--- config.mk ---
export PLATFORM = ihp-sg13g2
export DESIGN_NAME = block_accumulator
export DESIGN_NICKNAME = d
export VERILOG_FILES = /design/src/rtl/acc_pkg.sv /design/src/rtl/sat_adder.sv /design/src/rtl/block_accumulator.sv
export SDC_FILE = /design/constraint.sdc
export NUM_CORES = 1
export LEC_CHECK = 0
export BUFFER_PORTS_ARGS = -buffer_cell sg13g2_buf_2
export CAP_MARGIN = 0
export CORE_MARGIN = 17
export CORE_UTILIZATION = 30
export DETAILED_ROUTE_END_ITERATION = 8
export GPL_TIMING_DRIVEN = 0
export PLACE_DENSITY_LB_ADDON = 0.2
export SETUP_SLACK_MARGIN = 0.15
export SYNTH_ARGS = -nofsm -noshare
export SYNTH_HDL_FRONTEND = slang
export SYNTH_HIERARCHICAL = 1
export SYNTH_SLANG_ARGS = --single-unit
--- constraint.sdc ---
create_clock -name clk -period 2.5 [get_ports clk]
set_input_delay 0.375 -clock clk [delete_from_list [all_inputs] [get_ports clk]]
set_output_delay 0.375 -clock clk [all_outputs]
set_load 0.005 [all_outputs]
--- src/rtl/acc_pkg.sv ---
// acc_pkg: shared state encoding and sizing helper for the block accumulator
package acc_pkg;
   localparam logic [0:0] ACCUM = 1'b0;
   localparam logic [0:0] HOLD  = 1'b1;
   function automatic int clog2(input int v);
      int r;
      r = 0;
      while ((1 << r) < v) r++;
      return r;
   endfunction
endpackage

--- src/rtl/sat_adder.sv ---
// sat_adder: unsigned add of a narrow addend into a running sum, clamped to all-ones
module sat_adder #(
   parameter int A_W = 8,
   parameter int S_W = 12
) (
   input  logic [S_W-1:0] sum_i,
   input  logic [A_W-1:0] addend_i,
   output logic [S_W-1:0] sum_o,
   output logic           sat_o
);
   localparam int W = (A_W > S_W ? A_W : S_W) + 1;
   logic [W-1:0] full;
   assign full  = W'(sum_i) + W'(addend_i);
   assign sat_o = |full[W-1:S_W];
   assign sum_o = sat_o ? '1 : full[S_W-1:0];
endmodule

--- src/rtl/block_accumulator.sv ---
// block_accumulator: sums BLOCK_LEN samples per result, holding each result until accepted
module block_accumulator
   import acc_pkg::*;
#(
   parameter int DATA_W    = 8,
   parameter int BLOCK_LEN = 16,
   parameter int SUM_W     = 12
) (
   input  logic              clk,
   input  logic              rst,
   input  logic              clear,
   input  logic              in_valid,
   input  logic [DATA_W-1:0] in_data,
   output logic              in_ready,
   output logic              out_valid,
   output logic [SUM_W-1:0]  out_sum,
   output logic              out_sat,
   input  logic              out_ready
);
   localparam int CNT_W = clog2(BLOCK_LEN) + 1;
   localparam logic [CNT_W-1:0] LAST = CNT_W'(BLOCK_LEN - 1);
   logic [0:0]       state_q, state_d;
   logic [SUM_W-1:0] sum_q, sum_d, out_sum_q, out_sum_d, add_sum;
   logic [CNT_W-1:0] cnt_q, cnt_d;
   logic             sat_q, sat_d, out_valid_q, out_valid_d, out_sat_q, out_sat_d, add_sat;
   sat_adder #(.A_W(DATA_W), .S_W(SUM_W)) u_add (
      .sum_i(sum_q), .addend_i(in_data), .sum_o(add_sum), .sat_o(add_sat)
   );
   assign in_ready = state_q == ACCUM;
   // HOLD has two phases: load the output registers, then wait for the consumer
   always_comb begin
      state_d     = state_q;
      sum_d       = sum_q;
      cnt_d       = cnt_q;
      sat_d       = sat_q;
      out_valid_d = out_valid_q;
      out_sum_d   = out_sum_q;
      out_sat_d   = out_sat_q;
      if (clear) begin
         state_d     = ACCUM;
         sum_d       = '0;
         cnt_d       = '0;
         sat_d       = 1'b0;
         out_valid_d = 1'b0;
      end else if (in_ready && in_valid) begin
         sum_d   = add_sum;
         sat_d   = sat_q | add_sat;
         cnt_d   = cnt_q == LAST ? '0 : cnt_q + CNT_W'(1);
         state_d = cnt_q == LAST ? HOLD : ACCUM;
      end else if (state_q == HOLD && !out_valid_q) begin
         out_valid_d = 1'b1;
         out_sum_d   = sum_q;
         out_sat_d   = sat_q;
      end else if (state_q == HOLD && out_ready) begin
         state_d     = ACCUM;
         sum_d       = '0;
         cnt_d       = '0;
         sat_d       = 1'b0;
         out_valid_d = 1'b0;
      end
   end
   always_ff @(posedge clk) begin
      if (rst) begin
         state_q     <= ACCUM;
         sum_q       <= '0;
         cnt_q       <= '0;
         sat_q       <= 1'b0;
         out_valid_q <= 1'b0;
         out_sum_q   <= '0;
         out_sat_q   <= 1'b0;
      end else begin
         state_q     <= state_d;
         sum_q       <= sum_d;
         cnt_q       <= cnt_d;
         sat_q       <= sat_d;
         out_valid_q <= out_valid_d;
         out_sum_q   <= out_sum_d;
         out_sat_q   <= out_sat_d;
      end
   end
   assign out_valid = out_valid_q;
   assign out_sum   = out_sum_q;
   assign out_sat   = out_sat_q;
endmodule

* Word-level counts from Yosys, hierarchy flattened
Cells that the tools add are included.
** Word-level totals
- Bits of input ports :: 13
- Bits in registers :: 33
- Logic and storage cells :: 39
** Operators by class
- Eq/ne operators :: 2
- Mux-type cells :: 14
- Bitwise operators :: 4
- $add $sub $neg :: 2
- Reductions and logical operators :: 10
** Operators by type and width (number)
- 12-bit two-way mux :: 4
- 5-bit two-way mux :: 4
- 12-bit by 8-bit adder with 13-bit output :: 1
- 1-bit two-way mux :: 6
- 5-bit by 1-bit adder with 5-bit output, second input constant :: 1
- 5-bit by 4-bit equality test with 1-bit output, second input constant :: 1
- 2-bit AND reduction :: 2
- 2-bit nonzero test :: 2
- 1-bit logical AND :: 3
- 1-bit inverter :: 3
- 3-bit AND reduction :: 1
- 2-bit inequality test, second input constant :: 1
- 2-bit OR reduction :: 1
- 1-bit logical NOT :: 1
- 1-bit OR :: 1

* Depth between registers and ports, before layout
Gate-level depths: netlist (run 1).
- Word-level depth :: 4
- Mapped depth :: 8

* Cells and area by module
The synthesis (run 1) kept the hierarchy.
** By module, submodules not included
- block_accumulator :: instances 1, cells each 157, area each 2792.4 µm²
- sat_adder :: instances 1, cells each 71, area each 765.6 µm²

* Worst setup path before layout (run 1)
OpenSTA, ideal clock, no wires.
- Path type :: in2reg
- Start :: input port in_data[3]
- End :: register sum_q[10]
- Data arrival time :: 1.453 ns
- Slack :: 0.920 ns
- Data required time :: 2.374 ns
- Stages on the path :: 8
- Path buffers :: 0
- Setup time :: 0.126 ns
- Cell sequence :: xor2_1 and3_1 a221oi_1 o21ai_1 and3_1 mux2_1 nand2_1 a21oi_1
** Between the ends
- Word-level cells in the longest chain between the ends :: 3
** RTL lines
- start: declaration :: RTL line block_accumulator.sv:13 : input logic [DATA_W-1:0] in_data,
- 12-bit by 8-bit adder with 13-bit output :: RTL line sat_adder.sv:13 : assign full = W'(sum_i) + W'(addend_i);
- 12-bit two-way mux :: RTL line sat_adder.sv:15 : assign sum_o = sat_o ? '1 : full[S_W-1:0];
- via add_sum[10] :: RTL line block_accumulator.sv:23 : logic [SUM_W-1:0] sum_q, sum_d, out_sum_q, out_sum_d, add_sum;
- 12-bit two-way mux :: RTL line block_accumulator.sv:45 : end else if (in_ready && in_valid) begin
- end signal: assignment :: RTL line block_accumulator.sv:73 : sum_q <= sum_d;
- end: declaration :: RTL line block_accumulator.sv:23
The timed path passes the listed nets, and every way through them passes these cells.
A chain may end at the register's enable or synchronous reset.

* Worst setup path in the final report (run 1)
- Start :: register sum_q[2]
- End :: register sum_q[6]
** Between the ends
- Word-level cells in the longest chain between the ends :: 3
** RTL lines (RTL line)
- 12-bit by 8-bit adder with 13-bit output :: sat_adder.sv:13
- 12-bit two-way mux :: sat_adder.sv:15
- via add_sum[6] :: block_accumulator.sv:23
- 12-bit two-way mux :: block_accumulator.sv:45
The timed path passes the listed nets, and every way through them passes these cells.

==> results of run 1 <==
routing by layer:
layer / up-vias / global-route usage (%)
Metal1: 977 / -
Metal2: 789 / 12.5
Metal3: 4 / 8.00
Metal4: 0 / 0
Metal5: - / 0
cell usage after synthesis (3+ instances only):
cell and count:
and3_1 5, nand4_1 15, nor2_1 6, a221oi_1 3, o21ai_1 21, buf_2 4
buf_1 5, nand2b_1 5, a21oi_1 34, a21o_1 4, nand3_1 20, or2_1 3
nand2_1 25, dfrbpq_1 33, inv_1 8, xnor2_1 9, xor2_1 6
final timing paths:
kind	from	to	slack, ps	cells past startpoint
max	sum_q[2]	sum_q[6]	690	9
max reg2reg	sum_q[2]	sum_q[6]	690	9
min reg2reg	cnt_q[4]	cnt_q[4]	280	1
min	cnt_q[4]	cnt_q[4]	280	1
sequential cells by signal, summed over array words and instances, names as in the netlist:
signal / count
out_sum: 12
sum_q: 12
cnt_q: 5
out_sat: 1
out_valid: 1
sat_q: 1
state_q: 1
cells by family (layout without fill, tap and decap cells):
logic type / count (synthesis) / in the layout / share of synthesized area (%)
simple gates: 92 / 92 / 24.3
compound gates: 63 / 63 / 17.0
flops: 33 / 33 / 45.4
buf+inv: 21 / 75 / 5.41
xor+xnor: 15 / 15 / 6.12
mux: 3 / 3 / 1.58
other cells: 1 / 33 / 0.204
where the power goes:
group          internal, mW  switching [mW]
sequential            0.720         0.00706
combinational        0.0315          0.0433
clock                 0.140           0.137
total                 0.892           0.188
critical path, delay by kind of cell, from the launching register on:
| family | cells | cell delay (ps) |
|---|---|---|
| AOI/OAI and AO/OA | 3 | 730 |
| DFF | 1 | 280 |
| buffers and inverters | 1 | 180 |
| and+or+nand+nor | 5 | 500 |
metrics by stage:
stage	hold WS [ps]	instances	instance area, µm²
2_1_floorplan	259	260	3790
3_3_place_gp	270	286	4030
3_5_place_dp	269	298	4110
4_1_cts	284	314	4280
5_1_grt	297	314	4280
6_report	284	314	4280
cell type report:
type                    count  area share (%)
clock inverters             7           0.890
flip-flops and latches     33            37.8
repair buffers             38            7.54
tie cells                  33            5.59
multi-input cells         173            40.7
clock buffers               9            3.05
inverters                   8            1.02
plain buffers              13            3.47
==> qor.yml, run 1 <==
route:
  drt_pass1_iterations: 4
  vias: 1770
  wl_metal2_mm: 3.71
  drtIter0Drc: 90
  drc_errors: 0
  ant_nets: 0
  wl_mm: 6.87
  wl_metal3_mm: 3.14
  maxUsedRoutingLayer: "Metal4"
  vias_per_cell: 5.64
  metal4_length_um: 16
  routedWlPerCell_um: 21.9
setup_path:
  critPathMaxFanout: 8
  cpMaxStageDelayCell: "a221oi_1"
  setup.worst_path.class: "reg -> reg"
  cp-start-kind: "flop"
  crit_path_end_kind: "flop"
  crit_arrival_ps: 1920
  max_stage_delay_ps: 370
  crit_path_cell_trace: "or2_2 > and3_1 > a221oi_1 > o21ai_1 > nand2b_2 > buf_1 > nand3_1 > nand2_1 > a21oi_1"
  required_ps: 2610
floorplanning:
  rows: 28
  n_tap_cell: 0
  core_um2: 11500
  dieWidth_um: 143
  die_y_um: 143
  initial_core_util_pct: 31.0
  die_area_um2: 20400
  ioPinCount: 28
final_layout:
  seq_area_um2: 1620
  final_cell_mix: "34 x a21oi_1, 33 x dfrbpq_1, 33 x tiehi, 30 x buf_2, 25 x nand2_1"
  layout_commonest_cell: "a21oi_1"
  drive_above_1_share_pct: 15.6
  syn2layout_area_growth_pct: 20.3
  fillers: 797
  final_util_pct: 37.3
  fin_nets: 322
  antenna_cells: 0
  multi_input_area_um2: 1740
clocking:
  ctsHtreeMaxLevel: 3
  cts-buffers-inserted: 9
  cts_tree: "built"
  cts-root-buf: "buf_4"
  cts_setup_buffers: 0
  clock_latency_ps: 230
  clk_path_buf_depth: 2
  hold_buffers: 0
  clock-sinks: 33
  cts.repair.resized: 0
  clkTransAtPathRegs_ps: 40
sta:
  tns_ps: 0
  fin_crit_sh_pct: 72.2
  fin_skew_ps: 3.94
  grt_setup_unrepaired: "false"
  worst_pin_slew_ps: 406
  maxSlewHeadroom_pct: 83.8
  max_freq_mhz: 554
  setup_slack_ps: 694
  hold_viol_final: 0
  maxSlewViolCount: 0
  setup_viol: 0
  drv_fanout: 0
  min_period_ps: 1810
run:
  cap_violations: 0
status:
  status: "completed"
synth:
  yosys_warnings: 4
  syn_area_um2: 3560
  synth_cell_type_count: 32
  synth_cells: 228
  synth_top_area_cell: "dfrbpq_1"
  synthTopCellsByArea: "dfrbpq_1 45%, a21oi_1 8.7%, o21ai_1 5.4%"
  synthFlopType: "dfrbpq_1"
  ys_seq_area_share_pct: 45.4
  syn_avg_cell_area_um2: 15.6
  synth_top_area_share_pct: 45.4
  ys_seq_elements: 33
global_route:
  grt_pass1_wl_mm: 11.3
  grt_use_total_pct: 5.01
  grt_antenna_before_repair: 0
  grt_max_degree: 9
  grt_pass1_vias: 1879
  grt_remaining_overflow: 0
placement:
  pre_cts_ws_ps: 486
  hpwl_mm: 5.37
  gp_congestion: 0.466
  port_buffers: 26
hold_path:
  min_path_type: "reg -> reg"
power_and_ir_drop:
  vdd_ir_drop_max_mv: 2.91
  cellPowerDensity_nw_per_um2: 252
  power_leakage_nw: 454
  power_mw: 1.08
Note: power is estimated with default switching activity, not from simulation.
==> run 2, diff against run 1 <==
clock period = 1.7 ns   (was 2.5 ns; I/O delays follow)
==> run 2 against run 1 <==
Critical path depth is 2 higher; clock-buffer cell count stayed put; flip-flop and latch count stayed put; maximum frequency is 23% higher; die area stayed put; combinational power is 55% higher; core utilization is 0.77 points higher; non-clock buffer count is 9 higher; total power is 48% higher; global-route usage hardly changed; via count is 1.5% higher; worst hold slack worse by 87 ps; critical endpoint is now sum_q[9]; largest cell class unchanged.
==> qor.yml, run 2 (synthesized netlist as in run 1, its figures left out) <==
sta:
  setup_slack_ps: 230  # was 694 ps
  grt_setup_unrepaired: "false"  # unchanged
  max_freq_mhz: 680  # was 554 MHz
  maxSlewViolCount: 0  # unchanged
  hold_viol_final: 0  # unchanged
  min_period_ps: 1470  # was 1810 ps
  fin_crit_sh_pct: 86.4  # was 72.2%
  setup_viol: 0  # unchanged
  maxSlewHeadroom_pct: 92.0  # was 83.8%
  whs_ps: 197  # was 284 ps
  fin_skew_ps: 4.72  # was 3.94 ps
  worst_pin_slew_ps: 201  # was 406 ps
  drv_fanout: 0  # unchanged
final_layout:
  drive_above_1_share_pct: 18.6  # was 15.6%
  final_cell_mix: "35 x buf_2, 33 x a21oi_1, 33 x tiehi, 28 x dfrbpq_1, 25 x nand2_1"  # was 34 x a21oi_1, 33 x dfrbpq_1, 33 x tiehi, 30 x buf_2, 25 x nand2_1
  fillers: 798  # was 797
  layout_commonest_cell: "buf_2"  # was a21oi_1
  fin_nets: 331  # was 322
  antenna_cells: 0  # unchanged
  multi_input_area_um2: 1750  # was 1740 µm²
  syn2layout_area_growth_pct: 22.8  # was 20.3%
  seq_area_um2: 1630  # was 1620 µm²
power_and_ir_drop:
  cellPowerDensity_nw_per_um2: 365  # was 252 nW/µm²
  vdd_ir_drop_max_mv: 4.27  # was 2.91 mV
  p_int_mw: 1.32  # was 892 µW
  p_sw_uw: 277  # was 188 µW
  power_leakage_nw: 448  # was 454 nW
  swShare_pct: 17.4  # about the same
  pwr-share-seq_pct: 67.1  # was 67.3%
  p_clk_share_pct: 25.6  # was 25.7%
  comb_power_share_pct: 7.3  # was 6.9%
clocking:
  cts-root-buf: "buf_4"  # unchanged
  clock-sinks: 33  # unchanged
  clock_latency_ps: 230  # about the same
  clk_path_buf_depth: 2  # unchanged
  hold_buffers: 0  # unchanged
  ctsHtreeMaxLevel: 3  # unchanged
  cts-buffers-inserted: 9  # unchanged
  clkTransAtPathRegs_ps: 40  # about the same
  cts_tree: "built"  # unchanged
route:
  ant_nets: 0  # unchanged
  maxUsedRoutingLayer: "Metal4"  # unchanged
  routedWlPerCell_um: 21.7  # was 21.9 µm
  wl_metal3_mm: 3.17  # was 3.14 mm
  drtIter0Drc: 96  # was 90
  drc_errors: 0  # unchanged
  vias_per_cell: 5.56  # was 5.64
  vias: 1797  # was 1770
  metal4_length_um: 33  # was 16 µm
  drt_pass1_iterations: 4  # unchanged
  wl_metal2_mm: 3.82  # was 3.71 mm
  wl_mm: 7.03  # was 6.87 mm
setup_path:
  crit_path_cell_trace: "xor2_1 > and3_1 > a221oi_1 > buf_2 > o21ai_1 > buf_2 > buf_2 > and4_2 > a21oi_1 > nand2_1 > a21oi_2"  # was or2_2 > and3_1 > a221oi_1 > o21ai_1 > nand2b_2 > buf_1 > nand3_1 > nand2_1 > a21oi_1
  cp-start-kind: "flop"  # unchanged
  path_common_cell: "buf_2"
  critPathMaxFanout: 8  # unchanged
  crit_path_end_kind: "flop"  # unchanged
  setup.worst_path.class: "reg -> reg"  # unchanged
  cpMaxStageDelayCell: "dfrbpq_2"  # was a221oi_1
  required_ps: 1810  # was 2610 ps
  r2r.worst_path.cells: 11  # was 9
  crit_arrival_ps: 1580  # was 1920 ps
  max_stage_delay_ps: 240  # was 370 ps
global_route:
  grt_use_total_pct: 5.05  # was 5.01%
  grt_remaining_overflow: 0  # unchanged
  grt_antenna_before_repair: 0  # unchanged
  grt_pass1_vias: 1891  # was 1879
  grt_pass1_wl_mm: 11.4  # was 11.3 mm
  grt_max_degree: 9  # unchanged
floorplanning:
  initial_core_util_pct: 31.0  # unchanged
  ioPinCount: 28  # unchanged
  core_um2: 11500  # unchanged
  die_y_um: 143  # unchanged
  rows: 28  # unchanged
  dieWidth_um: 143  # unchanged
  die_area_um2: 20400  # unchanged
  n_tap_cell: 0  # unchanged
placement:
  gp_congestion: 0.466  # unchanged
  hpwl_mm: 5.37  # unchanged
  pre_cts_ws_ps: -194  # was 486 ps
  port_buffers: 26  # unchanged
run:
  cap_violations: 0  # unchanged
hold_path:
  min_path_type: "in -> reg"  # was reg -> reg
  hold_depth: 2  # was 1
status:
  status: "completed"  # unchanged
run 2: cell count changes in the layout (fill, tap and decap cells not counted), sizes merged:
cell  before  now
buf       60   69
run 2: cell type report:
cell class                      count  area share (%)
Clock buffer                        9            2.99
Clock inverter                      7           0.872
Timing Repair Buffer               47            9.09
Sequential cell                    33            37.2
Tie cell                           33            5.48
Multi-Input combinational cell    173            40.0
Inverter                            8           0.996
Buffer                             13            3.40
run 2: critical path: cells and delay by family (launching register included):
family	cells	cell delay (ps)
buffers and inverters	3	310
xor gates and xnor gates	1	160
AOI/OAI and AO/OA	4	260
and+or+nand+nor	3	380
DFF	1	240
run 2: layer usage:
metal,up-vias,global-route usage [%]
Metal2,796,12.7
Metal4,0,0
Metal3,8,8.05
Metal1,993,-
Metal5,-,0
run 2: timing repair:
item	4_1_cts	5_1_grt
pin swaps	2	4
resized for setup	0	9
endpoints found under the setup margin	13	13
setup buffers	5	4
run 2: worst paths after layout:
path	start	end	slack (ps)
worst max-delay path	sum_q[3]	sum_q[9]	230
worst min register to register	cnt_q[4]	cnt_q[4]	280
worst min-delay path	rst	out_sum[1]	200
worst max register to register	sum_q[3]	sum_q[9]	230
run 2: power by group through the flow:
stage          Sequential, mW  Combinational (mW)  Clock (mW)
6_report                 1.07               0.116       0.408
5_1_grt                  1.07               0.131       0.461
4_1_cts                  1.07               0.112       0.423
3_5_place_dp             1.08               0.109           0
3_3_place_gp             1.08               0.105           0
2_1_floorplan            1.08              0.0774           0
run 2: through the flow:
stage	cell area [µm²]	total power, mW	cells	TNS [ps]	util, %
5_1_grt	4370	1.66	323	0	38.1
2_1_floorplan	3790	1.16	260	0	-
4_1_cts	4320	1.60	319	0	37.6
6_report	4370	1.59	323	0	38.1
3_5_place_dp	4110	1.19	298	-1530	35.8
3_3_place_gp	4030	1.19	286	-734	35.1
==> run 3, diff against run 2 <==
CORE_UTILIZATION = 39   (was 30)
==> run 3 against run 2 <==
Flip-flop and latch count is the same; highest routed layer unchanged; first-iteration DRC count shrank 44%; die area shrank 18%; clock skew is essentially flat; worst hold slack gained 3.0 ps; via count grew 0.72%; core utilization grew 12 points; final area shrank 0.37%; combinational power is essentially flat; maximum frequency grew 2.6%; clock-buffer cell count is the same; total power shrank 0.77%.
==> qor.yml, run 3 (synthesized netlist as in run 1, its figures left out) <==
status:
  status: "completed"  # unchanged
placement:
  port_buffers: 26  # unchanged
  gp_congestion: 0.484  # was 0.466
  pre_cts_ws_ps: -147  # was -194 ps
  hpwl_mm: 5.06  # was 5.37 mm
global_route:
  grt_pass1_vias: 1830  # was 1891
  grt_remaining_overflow: 0  # unchanged
  grt_antenna_before_repair: 0  # unchanged
  grt_use_total_pct: 5.73  # was 5.05%
  grt_max_degree: 9  # unchanged
  grt_pass1_wl_mm: 10.7  # was 11.4 mm
final_layout:
  final_cell_mix: "34 x buf_2, 34 x a21oi_1, 33 x tiehi, 29 x dfrbpq_1, 25 x nand2_1"  # was 35 x buf_2, 33 x a21oi_1, 33 x tiehi, 28 x dfrbpq_1, 25 x nand2_1
  antenna_cells: 0  # unchanged
  syn2layout_area_growth_pct: 22.4  # was 22.8%
  fin_nets: 330  # was 331
  drive_above_1_share_pct: 17.7  # was 18.6%
power_and_ir_drop:
  power_mw: 1.58  # was 1.59 mW
  cellPowerDensity_nw_per_um2: 363  # was 365 nW/µm²
  power_leakage_nw: 279  # was 448 nW
  vdd_ir_drop_max_mv: 3.41  # was 4.27 mV
floorplanning:
  core_um2: 8620  # was 11500 µm²
  dieWidth_um: 130  # was 143 µm
  die_area_um2: 16800  # was 20400 µm²
  ioPinCount: 28  # unchanged
  n_tap_cell: 0  # unchanged
  die_y_um: 130  # was 143 µm
  rows: 24  # was 28
  initial_core_util_pct: 41.3  # was 31.0%
clocking:
  cts-root-buf: "buf_4"  # unchanged
  cts-buffers-inserted: 9  # unchanged
  clock-sinks: 33  # unchanged
  clock_latency_ps: 220  # was 230 ps
  clkTransAtPathRegs_ps: 40  # about the same
  clk_path_buf_depth: 2  # unchanged
  ctsHtreeMaxLevel: 3  # unchanged
  hold_buffers: 0  # unchanged
  cts_tree: "built"  # unchanged
route:
  metal4_length_um: 126  # was 33 µm
  ant_nets: 0  # unchanged
  drtIter0Drc: 54  # was 96
  vias_per_cell: 5.62  # was 5.56
  maxUsedRoutingLayer: "Metal4"  # unchanged
  drt_pass1_iterations: 4  # unchanged
  wl_mm: 6.46  # was 7.03 mm
  wl_metal2_mm: 3.40  # was 3.82 mm
  vias: 1810  # was 1797
  routedWlPerCell_um: 20.1  # was 21.7 µm
  drc_errors: 0  # unchanged
  wl_metal3_mm: 2.94  # was 3.17 mm
setup_path:
  crit_path_end_kind: "flop"  # unchanged
  critPathMaxFanout: 8  # unchanged
  cp-start-kind: "flop"  # unchanged
  crit_arrival_ps: 1530  # was 1580 ps
  setup.worst_path.class: "reg -> reg"  # unchanged
  required_ps: 1790  # was 1810 ps
sta:
  maxSlewViolCount: 0  # unchanged
  maxSlewHeadroom_pct: 91.1  # was 92.0%
  fin_skew_ps: 4.58  # was 4.72 ps
  hold_viol_final: 0  # unchanged
  grt_setup_unrepaired: "false"  # unchanged
  max_freq_mhz: 698  # was 680 MHz
  setup_viol: 0  # unchanged
  worst_pin_slew_ps: 223  # was 201 ps
  setup_slack_ps: 268  # was 230 ps
  fin_crit_sh_pct: 84.3  # was 86.4%
  drv_fanout: 0  # unchanged
  min_period_ps: 1430  # was 1470 ps
  tns_ps: 0  # unchanged
hold_path:
  min_path_type: "in -> reg"  # unchanged
run:
  cap_violations: 0  # unchanged
[run 3: final cells by class]
type / instances / area (µm²)
plain buffers: 13 / 149
clock buffers: 9 / 131
clock inverters: 7 / 38.1
fillers: 531 / 4270
inverters: 8 / 43.5
multi-input cells: 173 / 1740
flip-flops and latches: 33 / 1620
tie cells: 33 / 240
repair buffers: 46 / 388
[run 3: layer usage]
layer   GRT usage (%)  vias to the layer above
Metal1              -                      989
Metal3           9.24                       24
Metal5              0                        -
Metal4         0.0286                        0
Metal2           14.2                      797
[run 3: worst paths after layout]
| kind | from | to | slack, ps | cells after the start |
|---|---|---|---|---|
| setup / recovery | sum_q[2] | sum_q[9] | 270 | 11 |
| hold / removal | rst | out_sum[2] | 200 | 2 |
| setup reg to reg | sum_q[2] | sum_q[9] | 270 | 11 |
| hold reg to reg | cnt_q[4] | cnt_q[4] | 280 | 1 |
[run 3: critical path, cell delays in order (launching register included)]
cell,delay [ps]
dfrbpq_2,240
or2_2,160
and3_1,80
a221oi_1,160
buf_2,120
o21ai_1,60
buf_2,100
buf_2,90
and4_2,100
a21oi_1,70
nand2_1,50
a21oi_1,80
[run 3: where the power goes]
group | total (mW) | switching, mW | internal, mW
registers | 1.07 | 0.00938 | 1.06
clock network | 0.397 | 0.191 | 0.206
logic | 0.114 | 0.0646 | 0.0497
total | 1.58 | 0.265 | 1.32
[run 3: repair_timing]
item / 4_1_cts / 5_1_grt
setup endpoints to repair: 13 / 12
setup buffers: 3 / 5
gates resized for setup: 0 / 5
endpoints found under the hold margin: 0 / 0
pin swaps: 2 / 3
[run 3: metrics by stage]
step           instance area (µm²)  cells  hold slack [ps]  util (%)
2_1_floorplan                 3790    260              259         -
3_3_place_gp                  4030    286              271      46.7
3_5_place_dp                  4110    298              271      47.7
4_1_cts                       4310    317              190      50.0
5_1_grt                       4350    322              191      50.5
6_report                      4350    322              200      50.5
